Note: the PDK is modified. The flow below ran on IHP SG13G2 with a modified .lib file, in which the cells' delays, pin capacitances and power were randomly rescaled. The results are therefore not those of the original IHP SG13G2. The other PDK files (.lef, .gds, wire RC) are unchanged.

[src/rtl/mem_arbiter_if.sv]
// Bus bundle between the core's fetch/data requesters, the arbiter and the
// single-ported system memory. The arbiter uses the slave modport.
interface mem_arbiter_if #(
  parameter int XLEN = 32
) ();
  logic            i_req_v;
  logic [XLEN-1:0] i_adr;
  logic            i_flush;
  logic            i_resp_v;
  logic [XLEN-1:0] i_rdata;

  logic            d_r_v;
  logic            d_w_v;
  logic [XLEN-1:0] d_adr;
  logic [XLEN-1:0] d_wdata;
  logic [3:0]      d_strobe;
  logic            d_resp_v;
  logic [XLEN-1:0] d_rdata;

  logic            m_req_v;
  logic            m_we;
  logic [XLEN-1:0] m_adr;
  logic [XLEN-1:0] m_wdata;
  logic [3:0]      m_strobe;
  logic            m_ready;
  logic            m_resp_v;
  logic [XLEN-1:0] m_rdata;

  modport slave (
    input  i_req_v, i_adr, i_flush,
    output i_resp_v, i_rdata,
    input  d_r_v, d_w_v, d_adr, d_wdata, d_strobe,
    output d_resp_v, d_rdata,
    output m_req_v, m_we, m_adr, m_wdata, m_strobe,
    input  m_ready, m_resp_v, m_rdata
  );

  modport master (
    output i_req_v, i_adr, i_flush,
    input  i_resp_v, i_rdata,
    output d_r_v, d_w_v, d_adr, d_wdata, d_strobe,
    input  d_resp_v, d_rdata,
    input  m_req_v, m_we, m_adr, m_wdata, m_strobe,
    output m_ready, m_resp_v, m_rdata
  );
endinterface

[src/rtl/mem_arbiter.sv]
// Arbiter sharing one single-ported memory between instruction fetch and data
// access: one transaction in flight, data first, fetch starvation bounded.
module mem_arbiter #(
  parameter int XLEN       = 32,
  parameter int STARVE_MAX = 4
) (
  input logic            clk,
  input logic            rst,
  mem_arbiter_if.slave   bus
);
  typedef enum logic [1:0] {IDLE, REQ, WAIT} state_t;

  localparam logic [3:0] STREAK_MAX = 4'(STARVE_MAX);
  localparam logic       OWNER_I    = 1'b0;
  localparam logic       OWNER_D    = 1'b1;

  state_t          state_reg, state_next;
  logic            owner_reg, owner_next;
  logic            drop_reg, drop_next;
  logic [3:0]      streak_reg, streak_next;
  logic            m_req_v_reg, m_req_v_next;
  logic            m_we_reg, m_we_next;
  logic [XLEN-1:0] m_adr_reg, m_adr_next;
  logic [XLEN-1:0] m_wdata_reg, m_wdata_next;
  logic [3:0]      m_strobe_reg, m_strobe_next;

  logic d_pend;
  logic grant_d;
  logic grant_i;

  always_ff @(posedge clk) begin
    if (rst) begin
      state_reg    <= IDLE;
      owner_reg    <= OWNER_I;
      drop_reg     <= 1'b0;
      streak_reg   <= 4'd0;
      m_req_v_reg  <= 1'b0;
      m_we_reg     <= 1'b0;
      m_adr_reg    <= '0;
      m_wdata_reg  <= '0;
      m_strobe_reg <= 4'd0;
    end else begin
      state_reg    <= state_next;
      owner_reg    <= owner_next;
      drop_reg     <= drop_next;
      streak_reg   <= streak_next;
      m_req_v_reg  <= m_req_v_next;
      m_we_reg     <= m_we_next;
      m_adr_reg    <= m_adr_next;
      m_wdata_reg  <= m_wdata_next;
      m_strobe_reg <= m_strobe_next;
    end
  end

  // Data wins unless fetch has already waited through STARVE_MAX data grants.
  assign d_pend  = bus.d_r_v | bus.d_w_v;
  assign grant_d = d_pend && !(bus.i_req_v && (streak_reg == STREAK_MAX));
  assign grant_i = !grant_d && bus.i_req_v && !bus.i_flush;

  always_comb begin
    state_next    = state_reg;
    owner_next    = owner_reg;
    drop_next     = drop_reg;
    streak_next   = streak_reg;
    m_req_v_next  = m_req_v_reg;
    m_we_next     = m_we_reg;
    m_adr_next    = m_adr_reg;
    m_wdata_next  = m_wdata_reg;
    m_strobe_next = m_strobe_reg;

    unique case (state_reg)
      IDLE: begin
        drop_next = 1'b0;
        if (grant_d) begin
          state_next    = REQ;
          owner_next    = OWNER_D;
          m_req_v_next  = 1'b1;
          m_adr_next    = bus.d_adr;
          m_wdata_next  = bus.d_wdata;
          // Read and write asserted together is treated as a write.
          m_we_next     = bus.d_w_v;
          m_strobe_next = bus.d_w_v ? bus.d_strobe : 4'b1111;
          if (bus.i_req_v)
            streak_next = (streak_reg == STREAK_MAX) ? STREAK_MAX : streak_reg + 4'd1;
          else
            streak_next = 4'd0;
        end else if (grant_i) begin
          state_next    = REQ;
          owner_next    = OWNER_I;
          m_req_v_next  = 1'b1;
          m_adr_next    = bus.i_adr;
          m_wdata_next  = '0;
          m_we_next     = 1'b0;
          m_strobe_next = 4'b1111;
          streak_next   = 4'd0;
        end
      end
      REQ: begin
        if (bus.i_flush && owner_reg == OWNER_I)
          drop_next = 1'b1;
        if (bus.m_ready) begin
          state_next   = WAIT;
          m_req_v_next = 1'b0;
        end
      end
      WAIT: begin
        if (bus.i_flush && owner_reg == OWNER_I)
          drop_next = 1'b1;
        if (bus.m_resp_v)
          state_next = IDLE;
      end
      default: state_next = IDLE;
    endcase
  end

  assign bus.m_req_v  = m_req_v_reg;
  assign bus.m_we     = m_we_reg;
  assign bus.m_adr    = m_adr_reg;
  assign bus.m_wdata  = m_wdata_reg;
  assign bus.m_strobe = m_strobe_reg;

  // A flushed fetch still completes on the memory side; only its response is hidden.
  assign bus.i_resp_v = bus.m_resp_v && (state_reg == WAIT) && (owner_reg == OWNER_I)
                        && !drop_reg && !bus.i_flush;
  assign bus.d_resp_v = bus.m_resp_v && (state_reg == WAIT) && (owner_reg == OWNER_D);
  assign bus.i_rdata  = bus.m_rdata;
  assign bus.d_rdata  = bus.m_rdata;
endmodule

[src/flat_wrapper.sv]
// flat-port wrapper written by rule: the top's interface ports become plain ports
module mem_arbiter_flat 
#(
  parameter int XLEN       = 32,
  parameter int STARVE_MAX = 4
)
  (clk, rst, bus_i_req_v, bus_i_adr, bus_i_flush, bus_i_resp_v, bus_i_rdata, bus_d_r_v, bus_d_w_v, bus_d_adr, bus_d_wdata, bus_d_strobe, bus_d_resp_v, bus_d_rdata, bus_m_req_v, bus_m_we, bus_m_adr, bus_m_wdata, bus_m_strobe, bus_m_ready, bus_m_resp_v, bus_m_rdata);
  mem_arbiter_if #(.XLEN(XLEN)) bus_i ();
  input logic clk;
  input logic rst;
  input wire logic [$bits(bus_i.i_req_v)-1:0] bus_i_req_v;
  input wire logic [$bits(bus_i.i_adr)-1:0] bus_i_adr;
  input wire logic [$bits(bus_i.i_flush)-1:0] bus_i_flush;
  output wire logic [$bits(bus_i.i_resp_v)-1:0] bus_i_resp_v;
  output wire logic [$bits(bus_i.i_rdata)-1:0] bus_i_rdata;
  input wire logic [$bits(bus_i.d_r_v)-1:0] bus_d_r_v;
  input wire logic [$bits(bus_i.d_w_v)-1:0] bus_d_w_v;
  input wire logic [$bits(bus_i.d_adr)-1:0] bus_d_adr;
  input wire logic [$bits(bus_i.d_wdata)-1:0] bus_d_wdata;
  input wire logic [$bits(bus_i.d_strobe)-1:0] bus_d_strobe;
  output wire logic [$bits(bus_i.d_resp_v)-1:0] bus_d_resp_v;
  output wire logic [$bits(bus_i.d_rdata)-1:0] bus_d_rdata;
  output wire logic [$bits(bus_i.m_req_v)-1:0] bus_m_req_v;
  output wire logic [$bits(bus_i.m_we)-1:0] bus_m_we;
  output wire logic [$bits(bus_i.m_adr)-1:0] bus_m_adr;
  output wire logic [$bits(bus_i.m_wdata)-1:0] bus_m_wdata;
  output wire logic [$bits(bus_i.m_strobe)-1:0] bus_m_strobe;
  input wire logic [$bits(bus_i.m_ready)-1:0] bus_m_ready;
  input wire logic [$bits(bus_i.m_resp_v)-1:0] bus_m_resp_v;
  input wire logic [$bits(bus_i.m_rdata)-1:0] bus_m_rdata;
  assign bus_i.i_req_v = bus_i_req_v;
  assign bus_i.i_adr = bus_i_adr;
  assign bus_i.i_flush = bus_i_flush;
  assign bus_i_resp_v = bus_i.i_resp_v;
  assign bus_i_rdata = bus_i.i_rdata;
  assign bus_i.d_r_v = bus_d_r_v;
  assign bus_i.d_w_v = bus_d_w_v;
  assign bus_i.d_adr = bus_d_adr;
  assign bus_i.d_wdata = bus_d_wdata;
  assign bus_i.d_strobe = bus_d_strobe;
  assign bus_d_resp_v = bus_i.d_resp_v;
  assign bus_d_rdata = bus_i.d_rdata;
  assign bus_m_req_v = bus_i.m_req_v;
  assign bus_m_we = bus_i.m_we;
  assign bus_m_adr = bus_i.m_adr;
  assign bus_m_wdata = bus_i.m_wdata;
  assign bus_m_strobe = bus_i.m_strobe;
  assign bus_i.m_ready = bus_m_ready;
  assign bus_i.m_resp_v = bus_m_resp_v;
  assign bus_i.m_rdata = bus_m_rdata;
  mem_arbiter #(.XLEN(XLEN), .STARVE_MAX(STARVE_MAX)) u_core (.clk(clk), .rst(rst), .bus(bus_i));
endmodule
[config.mk]
export PLATFORM = ihp-sg13g2
export DESIGN_NAME = mem_arbiter_flat
export DESIGN_NICKNAME = d
export VERILOG_FILES = /design/src/rtl/mem_arbiter_if.sv /design/src/rtl/mem_arbiter.sv /design/src/flat_wrapper.sv
export SDC_FILE = /design/constraint.sdc
export NUM_CORES = 1
export LEC_CHECK = 0
export BUFFER_PORTS_ARGS = -buffer_cell sg13g2_buf_2
export CORE_MARGIN = 20
export CORE_UTILIZATION = 49
export CTS_CLUSTER_DIAMETER = 80
export DETAILED_ROUTE_END_ITERATION = 12
export LIB_FILES = /design/modified/sg13g2_stdcell_typ_1p20V_25C.lib
export PLACE_DENSITY_LB_ADDON = 0.15
export SYNTH_ARGS = -nofsm -noshare
export SYNTH_HDL_FRONTEND = slang
export SYNTH_SLANG_ARGS = --single-unit
[constraint.sdc]
create_clock -name clk -period 5.5 [get_ports clk]
set_input_delay 1.375 -clock clk [delete_from_list [all_inputs] [get_ports clk]]
set_output_delay 1.375 -clock clk [all_outputs]
set_load 0.02 [all_outputs]
[ihp-sg13g2_excerpts/config.mk]
# From ihp-sg13g2/config.mk (excerpt)
# The design's config.mk overrides what is set with ?=.
export DONT_USE_CELLS += \
sg13g2_lgcp_1 \
sg13g2_sighold \
sg13g2_slgcp_1 \
sg13g2_dfrbp_2
export CORE_MARGIN ?= 17.5
export PLACE_DENSITY ?= 0.65
export MIN_ROUTING_LAYER    ?= Metal2
export MAX_ROUTING_LAYER    ?= Metal5
[ihp-sg13g2_excerpts/tech.lef]
# From ihp-sg13g2/lef/sg13g2_tech.lef (excerpt)
LAYER Metal2
  TYPE ROUTING ;
  DIRECTION VERTICAL ;
  PITCH 0.48 ;
  WIDTH 0.20 ;
END Metal2
LAYER Metal3
  TYPE ROUTING ;
  DIRECTION HORIZONTAL ;
  PITCH 0.42 ;
  WIDTH 0.20 ;
END Metal3
LAYER Metal4
  TYPE ROUTING ;
  DIRECTION VERTICAL ;
  PITCH 0.48 ;
  WIDTH 0.20 ;
END Metal4
LAYER Metal5
  TYPE ROUTING ;
  DIRECTION HORIZONTAL ;
  PITCH 0.42 ;
  WIDTH 0.20 ;
END Metal5
# From ihp-sg13g2/lef/sg13g2_stdcell.lef (excerpt)
SITE CoreSite
  CLASS CORE ;
  SIZE 0.48 BY 3.78 ;
END CoreSite
[ihp-sg13g2_excerpts/setRC.tcl]
# From ihp-sg13g2/setRC.tcl (excerpt)
# Resistance in kohm and capacitance in pF, per um of wire. Final timing uses extracted values instead.
set_layer_rc -layer Metal2 -resistance 2.53519E-03 -capacitance 1.69121E-04
set_layer_rc -layer Metal3 -resistance 1.54329E-03 -capacitance 1.82832E-04
set_layer_rc -layer Metal4 -resistance 6.31424E-04 -capacitance 1.66454E-04
set_layer_rc -layer Metal5 -resistance 6.84051E-04 -capacitance 8.57431E-05
set_wire_rc -signal -resistance 2.07259E-03 -capacitance 1.73072E-04
set_wire_rc -clock -resistance 2.48603E-03 -capacitance 1.44812E-04
[ihp-sg13g2_excerpts/modified/cells.lib]
/* modified .lib (not the original values) */
/* Excerpt of the modified library that the flow read. Cells: for some kinds of gate, the type with
   the most total area after synthesis of the first run. Some cells of the worst setup path after
   synthesis of the first run are included. Some of that path's arcs have their delay table, with
   only the index points near the path's slews and loads. Further tables are examples, with their
   first few index points only. Other cells, attributes and tables are omitted. */
/* /design/modified/sg13g2_stdcell_typ_1p20V_25C.lib (modified) */
library (sg13g2_stdcell_typ_1p20V_25C) {
  delay_model : table_lookup;
  capacitive_load_unit (1,pf);
  leakage_power_unit : "1pW";
  time_unit : "1ns";
  voltage_unit : "1V";
  nom_voltage : 1.2;
  power_lut_template (POWER_7x7ds1) {
    variable_1 : input_transition_time;
    variable_2 : total_output_net_capacitance;
  }
  lu_table_template (TIMING_DELAY_7x7ds1) {
    variable_1 : input_net_transition;
    variable_2 : total_output_net_capacitance;
  }
  power_lut_template (passive_POWER_7x1ds1) {
    variable_1 : input_transition_time;
  }
  cell (sg13g2_a221oi_1) {
    area : 14.5152;
    cell_leakage_power : 105.764;
    pin (Y) {
      direction : "output";
      function : "!((A1*A2)+(B1*B2)+C1)";
      timing () {
        related_pin : "A1";
        timing_sense : negative_unate;
        timing_type : combinational;
        cell_rise (TIMING_DELAY_7x7ds1) {
          index_1 ("0.0186, 0.0966");
          index_2 ("0.001, 0.0234, 0.039");
          values ( \
            "0.18795, 0.540936, 0.783061", \
            "0.237841, 0.594528, 0.837255" \
          );
        }
      }
    }
    pin (A1) {
      direction : "input";
      capacitance : 0.00358953;
    }
    pin (A2) {
      direction : "input";
      capacitance : 0.00363299;
    }
    pin (B1) {
      direction : "input";
      capacitance : 0.00353868;
    }
    pin (B2) {
      direction : "input";
      capacitance : 0.00365491;
    }
    pin (C1) {
      direction : "input";
      capacitance : 0.00345564;
    }
  }
  cell (sg13g2_and3_1) {
    area : 12.7008;
    cell_leakage_power : 98.2635;
    pin (X) {
      direction : "output";
      function : "(A*B*C)";
      timing () {
        related_pin : "A";
        timing_sense : positive_unate;
        timing_type : combinational;
        cell_rise (TIMING_DELAY_7x7ds1) {
          index_1 ("0.0186, 0.0966, 0.174");
          index_2 ("0.001, 0.0234");
          values ( \
            "0.157326, 0.289639", \
            "0.212975, 0.346181", \
            "0.253486, 0.389379" \
          );
        }
      }
    }
    pin (A) {
      direction : "input";
      capacitance : 0.00271322;
    }
    pin (B) {
      direction : "input";
      capacitance : 0.00269042;
    }
    pin (C) {
      direction : "input";
      capacitance : 0.00269905;
    }
  }
  cell (sg13g2_buf_1) {
    area : 7.2576;
    cell_leakage_power : 79.4282;
    pin (X) {
      direction : "output";
      function : "A";
      timing () {
        related_pin : "A";
        timing_sense : positive_unate;
        timing_type : combinational;
        cell_rise (TIMING_DELAY_7x7ds1) {
          index_1 ("0.0186, 0.0966, 0.174");
          index_2 ("0.001, 0.0234, 0.039");
          values ( \
            "0.0511919, 0.118774, 0.163658", \
            "0.0854635, 0.153705, 0.198661", \
            "0.106902, 0.175902, 0.220773" \
          );
        }
      }
      internal_power () {
        related_pin : "A";
        rise_power (POWER_7x7ds1) {
          index_1 ("0.0186, 0.0966");
          index_2 ("0.001, 0.0234, 0.039");
          values ( \
            "0.00714302, 0.00765552, 0.00764236", \
            "0.00680381, 0.00722389, 0.00731989" \
          );
        }
      }
    }
    pin (A) {
      direction : "input";
      capacitance : 0.00285187;
    }
  }
  cell (sg13g2_dfrbpq_1) {
    area : 48.9888;
    cell_leakage_power : 336.941;
    pin (Q) {
      direction : "output";
      function : "IQ";
      timing () {
        related_pin : "CLK";
        timing_sense : non_unate;
        timing_type : rising_edge;
        cell_rise (TIMING_DELAY_7x7ds1) {
          index_1 ("0.0186, 0.0966, 0.174");
          index_2 ("0.001, 0.0234, 0.039");
          values ( \
            "0.289177, 0.409879, 0.490013", \
            "0.358684, 0.480449, 0.560798", \
            "0.406171, 0.527713, 0.608041" \
          );
        }
      }
    }
    pin (CLK) {
      direction : "input";
      capacitance : 0.00324053;
      internal_power () {
        rise_power (passive_POWER_7x1ds1) {
          index_1 ("0.0186, 0.0966");
          values ( \
            "0.0111573, 0.0107671" \
          );
        }
      }
    }
    pin (D) {
      direction : "input";
      capacitance : 0.00166096;
    }
    pin (RESET_B) {
      direction : "input";
      capacitance : 0.00595139;
    }
    ff (IQ,IQN) {
      clear : "RESET_B'";
      clocked_on : "CLK";
      next_state : "D";
    }
  }
  cell (sg13g2_inv_1) {
    area : 5.4432;
    cell_leakage_power : 41.5821;
    pin (Y) {
      direction : "output";
      function : "!(A)";
      timing () {
        related_pin : "A";
        timing_sense : negative_unate;
        timing_type : combinational;
        cell_rise (TIMING_DELAY_7x7ds1) {
          index_1 ("0.0186, 0.0966, 0.174");
          index_2 ("0.001, 0.0234");
          values ( \
            "0.0345487, 0.142627", \
            "0.0669201, 0.213997", \
            "0.0830916, 0.27053" \
          );
        }
      }
    }
    pin (A) {
      direction : "input";
      capacitance : 0.00378503;
    }
  }
  cell (sg13g2_nand2_1) {
    area : 7.2576;
    pin (Y) {
      direction : "output";
      function : "!(A*B)";
      timing () {
        related_pin : "A";
        timing_sense : negative_unate;
        timing_type : combinational;
        cell_fall (TIMING_DELAY_7x7ds1) {
          index_1 ("0.0186, 0.0966");
          index_2 ("0.001, 0.0234");
          values ( \
            "0.0316568, 0.130349", \
            "0.0555778, 0.173879" \
          );
        }
      }
    }
    pin (A) {
      direction : "input";
      capacitance : 0.00380943;
    }
    pin (B) {
      direction : "input";
      capacitance : 0.00393112;
    }
  }
  cell (sg13g2_nand2_2) {
    area : 10.8864;
    cell_leakage_power : 94.751;
    pin (Y) {
      direction : "output";
      function : "!(A*B)";
    }
    pin (A) {
      direction : "input";
      capacitance : 0.00738094;
    }
    pin (B) {
      direction : "input";
      capacitance : 0.00754133;
    }
  }
  cell (sg13g2_nor3_1) {
    area : 9.072;
    cell_leakage_power : 63.7063;
    pin (Y) {
      direction : "output";
      function : "!(A+B+C)";
      internal_power () {
        related_pin : "C";
        rise_power (POWER_7x7ds1) {
          index_1 ("0.0186, 0.0966");
          index_2 ("0.001, 0.0234, 0.039");
          values ( \
            "0.00387251, 0.00429848, 0.0042901", \
            "0.00369653, 0.00401881, 0.00403847" \
          );
        }
      }
    }
    pin (A) {
      direction : "input";
      capacitance : 0.00439603;
    }
    pin (B) {
      direction : "input";
      capacitance : 0.0044125;
    }
    pin (C) {
      direction : "input";
      capacitance : 0.00423219;
    }
  }
  cell (sg13g2_nor4_1) {
    area : 10.8864;
    pin (Y) {
      direction : "output";
      function : "!(A+B+C+D)";
      timing () {
        related_pin : "D";
        timing_sense : negative_unate;
        timing_type : combinational;
        cell_rise (TIMING_DELAY_7x7ds1) {
          index_1 ("0.0186, 0.0966");
          index_2 ("0.001, 0.0234, 0.039");
          values ( \
            "0.0848261, 0.405414, 0.623669", \
            "0.113931, 0.43573, 0.655006" \
          );
        }
      }
    }
    pin (A) {
      direction : "input";
      capacitance : 0.00436065;
    }
    pin (B) {
      direction : "input";
      capacitance : 0.00438438;
    }
    pin (C) {
      direction : "input";
      capacitance : 0.0043396;
    }
    pin (D) {
      direction : "input";
      capacitance : 0.00413558;
    }
  }
  cell (sg13g2_o21ai_1) {
    area : 9.072;
    cell_leakage_power : 144.37;
    pin (Y) {
      direction : "output";
      function : "!((A1+A2)*B1)";
      timing () {
        related_pin : "A1";
        timing_sense : negative_unate;
        timing_type : combinational;
        cell_rise (TIMING_DELAY_7x7ds1) {
          index_1 ("0.0186, 0.0966");
          index_2 ("0.001, 0.0234, 0.039");
          values ( \
            "0.0882308, 0.295188, 0.436899", \
            "0.12586, 0.337962, 0.480047" \
          );
        }
      }
    }
    pin (A1) {
      direction : "input";
      capacitance : 0.00465274;
    }
    pin (A2) {
      direction : "input";
      capacitance : 0.00461003;
    }
    pin (B1) {
      direction : "input";
      capacitance : 0.00442929;
    }
  }
  cell (sg13g2_or4_1) {
    area : 14.5152;
    cell_leakage_power : 142.725;
    pin (X) {
      direction : "output";
      function : "(A+B+C+D)";
      timing () {
        related_pin : "A";
        timing_sense : positive_unate;
        timing_type : combinational;
        cell_rise (TIMING_DELAY_7x7ds1) {
          index_1 ("0.0186, 0.0966");
          index_2 ("0.001, 0.0234, 0.039");
          values ( \
            "0.109431, 0.222249, 0.293829", \
            "0.179221, 0.291791, 0.363395" \
          );
        }
      }
    }
    pin (A) {
      direction : "input";
      capacitance : 0.00336421;
    }
    pin (B) {
      direction : "input";
      capacitance : 0.0032463;
    }
    pin (C) {
      direction : "input";
      capacitance : 0.00320371;
    }
    pin (D) {
      direction : "input";
      capacitance : 0.00309698;
    }
  }
  cell (sg13g2_tiehi) {
    area : 7.2576;
    cell_leakage_power : 49.9368;
    pin (L_HI) {
      direction : "output";
      function : "1";
    }
  }
}
The following results are with the modified .lib, not the original.
# Word level (Yosys, flattened, before mapping)
# Index checks and enable logic that the tools add are counted.
[totals]
reg_bits = 78
in_bits = 140
output_inout_bits = 136
wordCells = 67
[op_classes]
addsub = 1
n_eq_ne = 7
muxes = 25
n_bitwise = 2
reduce_logical = 23
[ops]
columns = ["operator", "n"]
rows = [
  ["2-to-1 mux 32 bit", 4],
  ["2-to-1 mux 4 bit", 7],
  ["logical AND 1 bit", 10],
  ["2-to-1 mux 2 bit", 4],
  ["2-to-1 mux 1 bit", 7],
  ["case mux 2 bit (3 select lines)", 1],
  ["AND reduction 3 bit", 2],
  ["nonzero test 2 bit", 3],
  ["adder 4 x 1 -> 4 bit (second input constant)", 1],
  ["equality test 4 x 3 -> 1 bit (second input constant)", 1],
  ["zero test 1 bit", 4],
  ["inequality test 2 bit (second input constant)", 2],
  ["case mux 1 bit (2 select lines)", 2],
  ["AND reduction 2 bit", 2],
  ["inequality test 3 x 1 -> 1 bit (second input constant)", 1],
  ["equality test 2 x 1 -> 1 bit (second input constant)", 1],
  ["equality test 2 bit (second input constant)", 1],
  ["zero test 2 bit", 1],
  ["inequality test 2 x 1 -> 1 bit (second input constant)", 1],
  ["OR reduction 2 bit", 1],
  ["inverter 1 bit", 1],
  ["bitwise OR 1 bit", 1],
]

# Depth between registers and ports, before layout
# Gate-level depths: netlist of the first run.
[depth]
depth_word = 10
ltp_mapped = 8
depth_no_buf = 5

# Worst setup path before layout of the first run
# OpenSTA, ideal clock, no wires.
[synth_timing]
kind = "input port to output port"
start = "input bus_m_resp_v"
end = "output bus_i_resp_v"
t_arrival_ns = 1.783
path_slack_ns = 2.342
path_stages = 2
n_path_buf = 0
cell_sequence = "nand2_1 > nor4_1"
[synth_via]
elab_chain_cells = 4
[synth_lines]
columns = ["item", "line", "rtl"]
rows = [
  ["start, declared", "flat_wrapper.sv:29", "input wire logic [$bits(bus_i.m_resp_v)-1:0] bus_m_resp_v;"],
  ["logical AND 1 bit (2 in series)", "mem_arbiter.sv:123", "assign bus.i_resp_v = bus.m_resp_v && (state_reg == WAIT) && (owner_reg == OWNER_I)"],
  ["logical AND 1 bit (2 in series)", "mem_arbiter.sv:124", "&& !drop_reg && !bus.i_flush;"],
  ["end, declared", "flat_wrapper.sv:14", "output wire logic [$bits(bus_i.i_resp_v)-1:0] bus_i_resp_v;"],
]
# Every way passes these cells.

# Final worst setup path of the first run
# Same ends and word-level chain as after synthesis.

# The excerpt's cells in the synthesized netlist of the first run
[synth_cells_by_type]
columns = ["cell", "n", "area_um2"]
rows = [
  ["dfrbpq_1", 78, 3821.1],
  ["nor3_1", 69, 626.0],
  ["buf_1", 86, 624.2],
  ["nor4_1", 34, 370.1],
  ["nand2_2", 30, 326.6],
  ["o21ai_1", 36, 326.6],
  ["inv_1", 42, 228.6],
  ["nand2_1", 10, 72.6],
  ["a221oi_1", 4, 58.1],
  ["or4_1", 2, 29.0],
  ["and3_1", 1, 12.7],
  ["tiehi", 1, 7.3],
  ["types not in the excerpt (16)", 77, 714.8],
  ["total", 470, 7217.6],
]

# Worst setup path after synthesis of the first run, arc by arc
# OpenSTA, ideal clock, no wires.
[synth_path_start]
kind = "input port to output port"
input_arrival_ns = 1.3750
[synth_path_arcs]
columns = ["cell", "arc", "edges", "input_transition_ns", "fanout", "load_cap_pF", "arc_delay_ns", "out_arrival_ns"]
rows = [
  ["nand2_1", "A->Y", "rise->fall", 0.0000, 1, 0.0040, 0.0386, 1.4136],
  ["nor4_1", "D->Y", "fall->rise", 0.0523, 1, 0.0200, 0.3698, 1.7833],
]
[synth_path_end]
t_arrival_ns = 1.7833
required_ns = 4.1250
path_slack_ns = 2.3417

The following results are with the modified .lib, not the original.
==> impl_metrics.ini, run 1 <==
[cells_and_area]
syn2layout_area_growth_pct = 29.39
diodes = 0
nets = 828
drive_gt1_share_pct = 33.87

[grt]
grt-ovfl-total = 0
grt_max_degree = 17
antenna_found_initial = 0
track_usage_pct = 8.606
grt_pass1_vias = 3891
grt_pass1_wl_microns = 25070

[logic_synthesis]
yosys.area.top_type_share_pct = 52.94
synth_warnings = 1
synth_seq_cells = 78
ys_types = 28
synth_seq_area_share_pct = 52.94
syn_inst = 470
syn_area_per_cell_sq_um = 15.36
synth_top_area_cell = dfrbpq_1
synth_most_common_cell = buf_1
synthTopCellsByCount = buf_1 (86), dfrbpq_1 (78), nor3_1 (69)
netlist_area_sq_um = 7218
synthTopCellsByArea = dfrbpq_1 (53%), nor3_1 (8.7%), buf_1 (8.6%)
synthFlopType = dfrbpq_1

[sta]
drv_fanout = 1
hold_violations = 0
finalCritPeriodShare_pct = 58.14
fin_crit_ns = 3.198
slew_violations = 0
fmax_mhz = 312.7
slew_headroom_pct = 79.62
skew_ns = 0.002742
max_slew.worst_pin.slew_ns = 0.5110
setup_tns_ns = 0
setup_violations = 0
grt_setup_unrepaired = false

[clocking]
cts_resized = 0
cts_num_sinks = 78
htree_levels = 4
clk_pin_slew_ns = 0.04
cts_buffer_depth = 2
root_buffer = buf_4
clk_latency_ns = 0.38
cts_setup_buffers = 0
cts_tree = built
holdBufCountCts = 0
numCtsBuffers = 17

[placement]
port_buffers = 179
place_hpwl_microns = 13840
gp_congestion = 0.6097

[route]
routed-wl-metal4_microns = 286
first_pass_iters = 4
wl_metal2_microns = 8273
antenna_left = 0
drt_iter0_markers = 142
wl_metal3_microns = 7917
drc = 0
routed_wl_microns = 16480
routed_via_density = 5.328
vias = 3666
wl_per_cell_microns = 23.95

[critical_path]
crit_type = primary input to output port
required_ns = 4.12
crit_slowest_cell = nor4_1
crit_arrival_ns = 1.82
cp_max_fo = 3
cp-start-kind = primary input
cp-end-kind = output port
crit_chain = buf_2 > nand2_1 > nor4_1 > buf_2
rrSetupSlack_ns = 2.86
cpPeakStageDelay_ns = 0.17
crit_top_cell = buf_2

[floorplanning]
row_count = 31
die_y_microns = 161.4
coreArea_sq_um = 14170
dieArea_sq_um = 26040
die_x_microns = 161.4
io_pins = 276
initial_utilization_pct = 50.92
tap_cells = 0

[hold_path]
hold_class = flop to flop

[power]
p_leak_uw = 0.2835
total_power_uw = 1551
p_per_area_nw_per_um2 = 166.1
ir_drop_uv = 3507

[run]
drv_cap = 0

[status]
outcome = finished with violations
failed_checks = max-fanout violations
final cells by class:
| type | instances | area [sq um] |
|---|---|---|
| fillers | 757 | 4835 |
| clock buffers | 19 | 410.1 |
| tie cells | 78 | 566.1 |
| flip-flops and latches | 78 | 3821 |
| multi-input cells | 255 | 2420 |
| inverters | 42 | 228.6 |
| repair buffers | 216 | 1892 |
cells by family after synthesis:
group                  synth area share, %
and+or+nand+nor                      26.37
DFF                                  52.94
other                               0.1006
buffers and inverters                13.42
AOI/OAI and AO/OA                    7.163
per-layer routing:
| layer | GRT usage (%) | vias up | share of wire, % |
|---|---|---|---|
| Metal5 | 0 | - | 0 |
| Metal4 | 0.05259 | 0 | 1.7 |
| Metal3 | 14.35 | 84 | 48 |
| Metal2 | 20.76 | 1656 | 50 |
| Metal1 | - | 1926 | - |
where the power goes:
part / internal (uW) / total [uW] / switching, uW
Sequential: 844 / 871 / 26.6
Combinational: 96.1 / 234 / 138
Clock: 285 / 446 / 161
Total: 1230 / 1550 / 325
path summary, 6_finish.rpt:
path                                        from                                  end  cells after the start
max                                 bus_m_resp_v                         bus_i_resp_v                      4
min reg2reg  u_core.bus.m_wdata[12]$_SDFFE_PP0P_  u_core.bus.m_wdata[12]$_SDFFE_PP0P_                      2
min          u_core.bus.m_wdata[12]$_SDFFE_PP0P_  u_core.bus.m_wdata[12]$_SDFFE_PP0P_                      2
max reg2reg    u_core.streak_reg[0]$_SDFFE_PP0P_  u_core.bus.m_wdata[10]$_SDFFE_PP0P_                      8
worst max-delay path: cells and delay by family:
kind | cells | cell delay, ns
and+or+nand+nor | 2 | 0.22
buffers and inverters | 2 | 0.23
through the flow:
step / std cells / utilization, % / instance area, sq um / hold slack [ns] / setup slack, ns
after floorplan: 547 / - / 7777 / 0.4979 / 2.342
after global placement: 669 / 62.99 / 8929 / 0.4993 / 2.082
after detailed placement: 669 / 62.99 / 8929 / 0.5095 / 1.944
final: 688 / 65.89 / 9339 / 0.5212 / 2.302
after global routing: 688 / 65.89 / 9339 / 0.5516 / 2.187
after CTS: 688 / 65.89 / 9339 / 0.5285 / 2.281
cells in the final DEF (no fill, tap or decap):
cell / instances
a21o_1: 1
a21oi_1: 6
a21oi_2: 3
a221oi_1: 4
a22oi_1: 2
and2_1: 1
and3_1: 1
buf_1: 37
buf_2: 181
buf_4: 1
buf_8: 16
dfrbpq_1: 78
inv_1: 42
nand2_1: 10
nand2_2: 30
nand2b_1: 5
nand2b_2: 1
nand3_1: 1
nand3b_1: 1
nor2_1: 39
nor2b_1: 5
nor3_1: 69
nor3_2: 1
nor4_1: 34
o21ai_1: 36
or2_1: 2
or3_1: 1
or4_1: 2
tiehi: 78
Power figures use the tool's default switching activity.
==> run 2: changes to the inputs <==
--- a/config.mk
+++ b/config.mk
@@ -5,9 +5,10 @@
 export SDC_FILE = /design/constraint.sdc
 export NUM_CORES = 1
 export LEC_CHECK = 0
+export ABC_AREA = 1
 export BUFFER_PORTS_ARGS = -buffer_cell sg13g2_buf_2
 export CORE_MARGIN = 20
-export CORE_UTILIZATION = 49
+export CORE_UTILIZATION = 44
 export CTS_CLUSTER_DIAMETER = 80
 export DETAILED_ROUTE_END_ITERATION = 12
 export LIB_FILES = /design/modified/sg13g2_stdcell_typ_1p20V_25C.lib
==> constraint.sdc (replaced) <==
create_clock -name clk -period 2.7 [get_ports clk]
set_input_delay 0.675 -clock clk [delete_from_list [all_inputs] [get_ports clk]]
set_output_delay 0.675 -clock clk [all_outputs]
set_load 0.02 [all_outputs]
The following results are with the modified .lib, not the original.
==> run 2 against run 1 <==
  * The flow still finishes with violations (max-fanout violations)
  * First-iteration DRC count shrank 2.1%
  * Clock skew grew 0.011 ns
  * Critical path depth unchanged
  * Die area grew 28%
  * Wire length grew 15%
  * Clock power rose to 3.5 times the previous value
  * Worst setup slack got worse by 1.8 ns
  * Power rose to 2.6 times the previous value
  * Final area grew 19%
  * Area after synthesis is 24% higher
  * Core utilization decreased by 8.2 points
  * Count of clock-buffer cells in the layout stayed put
  * Critical path type is now flop to output port
==> impl_metrics.ini, run 2 <==
[status]
outcome = finished with violations
failed_checks = max-fanout violations

[cells_and_area]
drive_gt1_share_pct = 45.64
multi_input_area_sq_um = 3665
nets = 955
layout_common_cells = buf_2 (185), nand2_1 (79), dfrbpq_1 (78), tiehi (78), nand2_2 (75)
fillCellCount = 1081
design_area_sq_um = 11160
diodes = 0
final_util_pct = 57.70
syn2layout_area_growth_pct = 25.11
regArea_sq_um = 3821
final_cells = 815
layout_commonest_cell = buf_2

[floorplanning]
initial_utilization_pct = 46.12
coreArea_sq_um = 19330
die_y_microns = 182.4
row_count = 36
dieArea_sq_um = 33260
io_pins = 276
die_x_microns = 182.4
tap_cells = 0

[critical_path]
critPathLaunch = u_core.state_reg[0]$_SDFFE_PP0P_
cp_max_fo = 5
r2r-start = u_core.streak_reg[0]$_SDFFE_PP0P_
required_ns = 2.03
rr_worst_depth = 8
crit_arrival_ns = 1.52
crit_type = flop to output port
crit_chain = inv_1 > nand3_1 > nor4_1 > buf_2
cp-start-kind = flop
cp-end-kind = output port
crit_slowest_cell = dfrbpq_1
cpPeakStageDelay_ns = 0.41

[sta]
fmax_mhz = 455.2
finalCritPeriodShare_pct = 81.36
slew_violations = 0
skew_ns = 0.01350
fin_crit_ns = 2.197
setup_tns_ns = 0
slew_headroom_pct = 81.92
drv_fanout = 1
grt_setup_unrepaired = false
max_slew.worst_pin.slew_ns = 0.4532
setup_violations = 0
hold_violations = 0

[clocking]
clk_latency_ns = 0.34
cts_setup_buffers = 0
holdBufCountCts = 0
cts_tree = built
root_buffer = buf_8
cts_buffer_depth = 2
htree_levels = 4
cts_num_sinks = 78
numCtsBuffers = 17
clk_pin_slew_ns = 0.03
cts_resized = 0

[placement]
placed_area_sq_um = 10390
place_hpwl_microns = 15770
gp_congestion = 0.5835
dp_cells = 796
port_buffers = 179

[power]
p_leak_uw = 0.4749
ir_drop_uv = 4952
p_per_area_nw_per_um2 = 364.1
total_power_uw = 4062

[route]
wl_metal2_microns = 10060
routed_wl_microns = 18890
routed-wl-metal4_microns = 264
vias = 3842
first_pass_iters = 4
wl_per_cell_microns = 23.17
drc = 0
drt_iter0_markers = 139
routed_via_density = 4.714
wl_metal3_microns = 8563
antenna_left = 0

[logic_synthesis]
yosys.area.top_type_share_pct = 42.85
syn_area_per_cell_sq_um = 15.24
netlist_area_sq_um = 8918
synth_top_area_cell = dfrbpq_1
synth_most_common_cell = nand2_1
synthFlopType = dfrbpq_1
synthTopCellsByCount = nand2_1 (79), dfrbpq_1 (78), nand2_2 (75)
synth_seq_area_share_pct = 42.85
syn_inst = 585
synth_warnings = 1
ys_types = 25
synthTopCellsByArea = dfrbpq_1 (43%), nand2_2 (9.2%), nor2_2 (7.4%)
synth_seq_cells = 78

[hold_path]
min_path_cells = 3
hp-start = u_core.bus.m_adr[6]$_SDFFE_PP0P_
hold_class = flop to flop

[run]
drv_cap = 0

[grt]
grt_pass1_vias = 4323
grt-ovfl-total = 0
grt_pass1_wl_microns = 28940
grt_max_degree = 17
antenna_found_initial = 0
track_usage_pct = 7.768
[run 2: path summary, 6_finish.rpt]
kind                                                     endpoint  slack (ns)
worst max register to register  u_core.bus.m_adr[30]$_SDFFE_PP0P_        0.63
worst min register to register   u_core.bus.m_adr[6]$_SDFFE_PP0P_        0.59
worst min-delay path             u_core.bus.m_adr[6]$_SDFFE_PP0P_        0.59
worst max-delay path                                 bus_i_resp_v        0.50
[run 2: layout make-up]
cell class / count / share of cell area, %
inverters: 48 / 2.862
flip-flops and latches: 78 / 34.25
multi-input cells: 363 / 32.85
repair buffers: 229 / 18.08
clock buffers: 19 / 6.879
tie cells: 78 / 5.074
[run 2: layer usage]
layer   part of all wire, %  GRT usage, %  vias up
Metal5                    0             0        -
Metal4                  1.4        0.2155        0
Metal2                   53         19.01     1616
Metal1                    -             -     2168
Metal3                   45         12.59       58
[run 2: per-stage QoR]
stage / setup slack (ns) / hold WS (ns)
floorplan: 0.8566 / 0.5660
global placement: 0.3837 / 0.5543
detailed placement: 0.2980 / 0.5703
CTS: 0.4987 / 0.5659
global route: 0.3868 / 0.5629
finish: 0.5034 / 0.5894
[run 2: kinds of logic (layout without fill, tap and decap cells)]
| group | count (synthesis) | in the layout | synth area share (%) |
|---|---|---|---|
| AND/OR/NAND/NOR | 323 | 323 | 33.71 |
| buffers and inverters | 143 | 296 | 15.97 |
| flip-flops | 78 | 78 | 42.85 |
| multiplexers | 32 | 32 | 6.511 |
| AO/OA/AOI/OAI | 7 | 7 | 0.7121 |
| other | 1 | 78 | 0.08138 |
| XOR/XNOR | 1 | 1 | 0.1628 |
[run 2: report_power, final]
group / switching [uW] / internal, uW
registers: 50.7 / 1720
clock network: 436 / 1130
logic: 396 / 320
[run 2: worst max-delay path: cells and delay by family (launching register included)]
family,cells,cell delay (ns)
DFF,1,0.41
and+or+nand+nor,2,0.44
buffers and inverters,2,0.33
==> run 3: changes to the inputs <==
--- a/config.mk
+++ b/config.mk
@@ -8,7 +8,7 @@
 export ABC_AREA = 1
 export BUFFER_PORTS_ARGS = -buffer_cell sg13g2_buf_2
 export CORE_MARGIN = 20
-export CORE_UTILIZATION = 44
+export CORE_UTILIZATION = 48
 export CTS_CLUSTER_DIAMETER = 80
 export DETAILED_ROUTE_END_ITERATION = 12
 export LIB_FILES = /design/modified/sg13g2_stdcell_typ_1p20V_25C.lib
==> constraint.sdc (replaced) <==
create_clock -name clk -period 2.15 [get_ports clk]
set_input_delay 0.5375 -clock clk [delete_from_list [all_inputs] [get_ports clk]]
set_output_delay 0.5375 -clock clk [all_outputs]
set_load 0.02 [all_outputs]
The following results are with the modified .lib, not the original.
==> run 3 against run 2 <==
  * The flow still finishes with violations (max-fanout violations)
  * Worst hold slack worse by 0.18 ns
  * First-iteration DRC count fell by 26%
  * Sequential share of layout area rose by 0.87 points
  * Register-to-register slack lost 0.39 ns
  * Cell count up 0.49%
  * Largest cell class unchanged
==> impl_metrics.ini, run 3 (synthesis results as in run 2) <==
[grt]
track_usage_pct = 7.776
antenna_found_initial = 0
grt_pass1_wl_microns = 27440
grt_pass1_vias = 4269
grt-ovfl-total = 0
grt_max_degree = 17

[critical_path]
crit_slowest_cell = dfrbpq_1
crit_family = flip-flops
required_ns = 1.61
crit_chain = inv_1 > nand3_1 > nor4_2 > buf_2
critPathBufInv = 2
rr_worst_depth = 10
crit_type = flop to output port
cp_max_fo = 5
cp_num_cells = 4
rrSetupSlack_ns = 0.24
cp-start-kind = flop
crit_arrival_ns = 1.48
cp-end-kind = output port
cpPeakStageDelay_ns = 0.42

[clocking]
numCtsBuffers = 17
cts_buffer_depth = 2
htree_levels = 4
cts_tree = built
holdBufCountCts = 0
clk_latency_ns = 0.37
cts_num_sinks = 78
root_buffer = buf_4
clk_pin_slew_ns = 0.04

[placement]
gp_congestion = 0.5664
port_buffers = 179
place_hpwl_microns = 14870
dp_cells = 800

[cells_and_area]
diodes = 0
layout_common_cells = buf_2 (194), nand2_1 (79), dfrbpq_1 (78), tiehi (78), nand2_2 (75)
drive_gt1_share_pct = 46.76
layout_commonest_cell = buf_2
nets = 959
fillCellCount = 1016
multi_input_area_sq_um = 3676
final_util_pct = 60.55
syn2layout_area_growth_pct = 22.01
final_cells = 819
regArea_sq_um = 3821

[sta]
slew_violations = 0
fin_crit_ns = 2.015
hold_violations = 0
fmax_mhz = 496.2
skew_ns = 0.002440
finalCritPeriodShare_pct = 93.73
setup_violations = 0
grt_setup_unrepaired = false
drv_fanout = 1
setup_tns_ns = 0
slew_headroom_pct = 85.97
max_slew.worst_pin.slew_ns = 0.3518

[hold_path]
hold_class = primary input to flop
min_path_cells = 3

[floorplanning]
coreArea_sq_um = 17970
io_pins = 276
row_count = 35
dieArea_sq_um = 31080
initial_utilization_pct = 49.62
tap_cells = 0
die_y_microns = 176.3
die_x_microns = 176.3

[route]
wl_metal3_microns = 8030
first_pass_iters = 4
antenna_left = 0
routed-wl-metal4_microns = 180
vias = 3796
drt_iter0_markers = 103
drc = 0
wl_metal2_microns = 9541
wl_per_cell_microns = 21.68
routed_wl_microns = 17750
routed_via_density = 4.635

[power]
ir_drop_uv = 4306
p_leak_uw = 0.4080
p_per_area_nw_per_um2 = 393.4

[status]
failed_checks = max-fanout violations
outcome = finished with violations

[run]
drv_cap = 0
[run 3: changes by cell type in the layout (fill, tap and decap cells not counted)]
cell and delta:
nor4_1 -1, nor4_2 +1, buf_2 +9, buf_16 -16, buf_1 -6, buf_8 +17
[run 3: routing by layer]
metal,share of wire (%),GRT usage (%),vias to the layer above
Metal3,45,12.94,29
Metal1,-,-,2174
Metal5,0,0,-
Metal4,1.0,0.1462,0
Metal2,54,18.67,1593
[run 3: where the power goes]
| part | internal, uW | total, uW | switching [uW] |
|---|---|---|---|
| Sequential | 2160 | 2230 | 63.4 |
| Combinational | 411 | 905 | 494 |
| Clock | 728 | 1150 | 421 |
| Total | 3300 | 4280 | 979 |
[run 3: path summary, 6_finish.rpt]
kind	start	end
worst min-delay path	bus_d_strobe[1]	u_core.bus.m_strobe[1]$_SDFFE_PP0P_
worst min register to register	u_core.bus.m_strobe[1]$_SDFFE_PP0P_	u_core.bus.m_strobe[1]$_SDFFE_PP0P_
worst max-delay path	u_core.state_reg[0]$_SDFFE_PP0P_	bus_i_resp_v
worst max register to register	u_core.streak_reg[0]$_SDFFE_PP0P_	u_core.bus.m_adr[28]$_SDFFE_PP0P_
[run 3: layout make-up]
| cell class | count | share of cell area [%] |
|---|---|---|
| clock buffer | 19 | 3.769 |
| inverter | 48 | 2.935 |
| multi-input combinational | 363 | 33.78 |
| sequential | 78 | 35.12 |
| tie | 78 | 5.203 |
| timing repair buffer | 233 | 19.19 |
[run 3: worst reg2reg max path, delay by kind of cell (launching register included)]
family | cells | stage delay, ns
flops | 1 | 0.41
buf+inv | 2 | 0.43
simple gates | 8 | 0.88
[run 3: metrics by stage]
stage / setup slack, ns / total power (uW) / hold slack (ns) / instance area (sq um)
final: 0.1348 / 4281 / 0.4106 / 10880
after global routing: 0.002567 / 4474 / 0.3946 / 10880
after CTS: 0.06691 / 4333 / 0.3930 / 10870
after detailed placement: 0.08332 / 3160 / 0.5678 / 10460
after global placement: 0.1716 / 3145 / 0.5590 / 10460
after floorplan: 0.4876 / 3032 / 0.5660 / 9477
[run 3: repair_timing]
action                                  CTS  global route
setup buffers                             0             0
gates resized for setup                   0             1
endpoints found under the setup margin    0             1
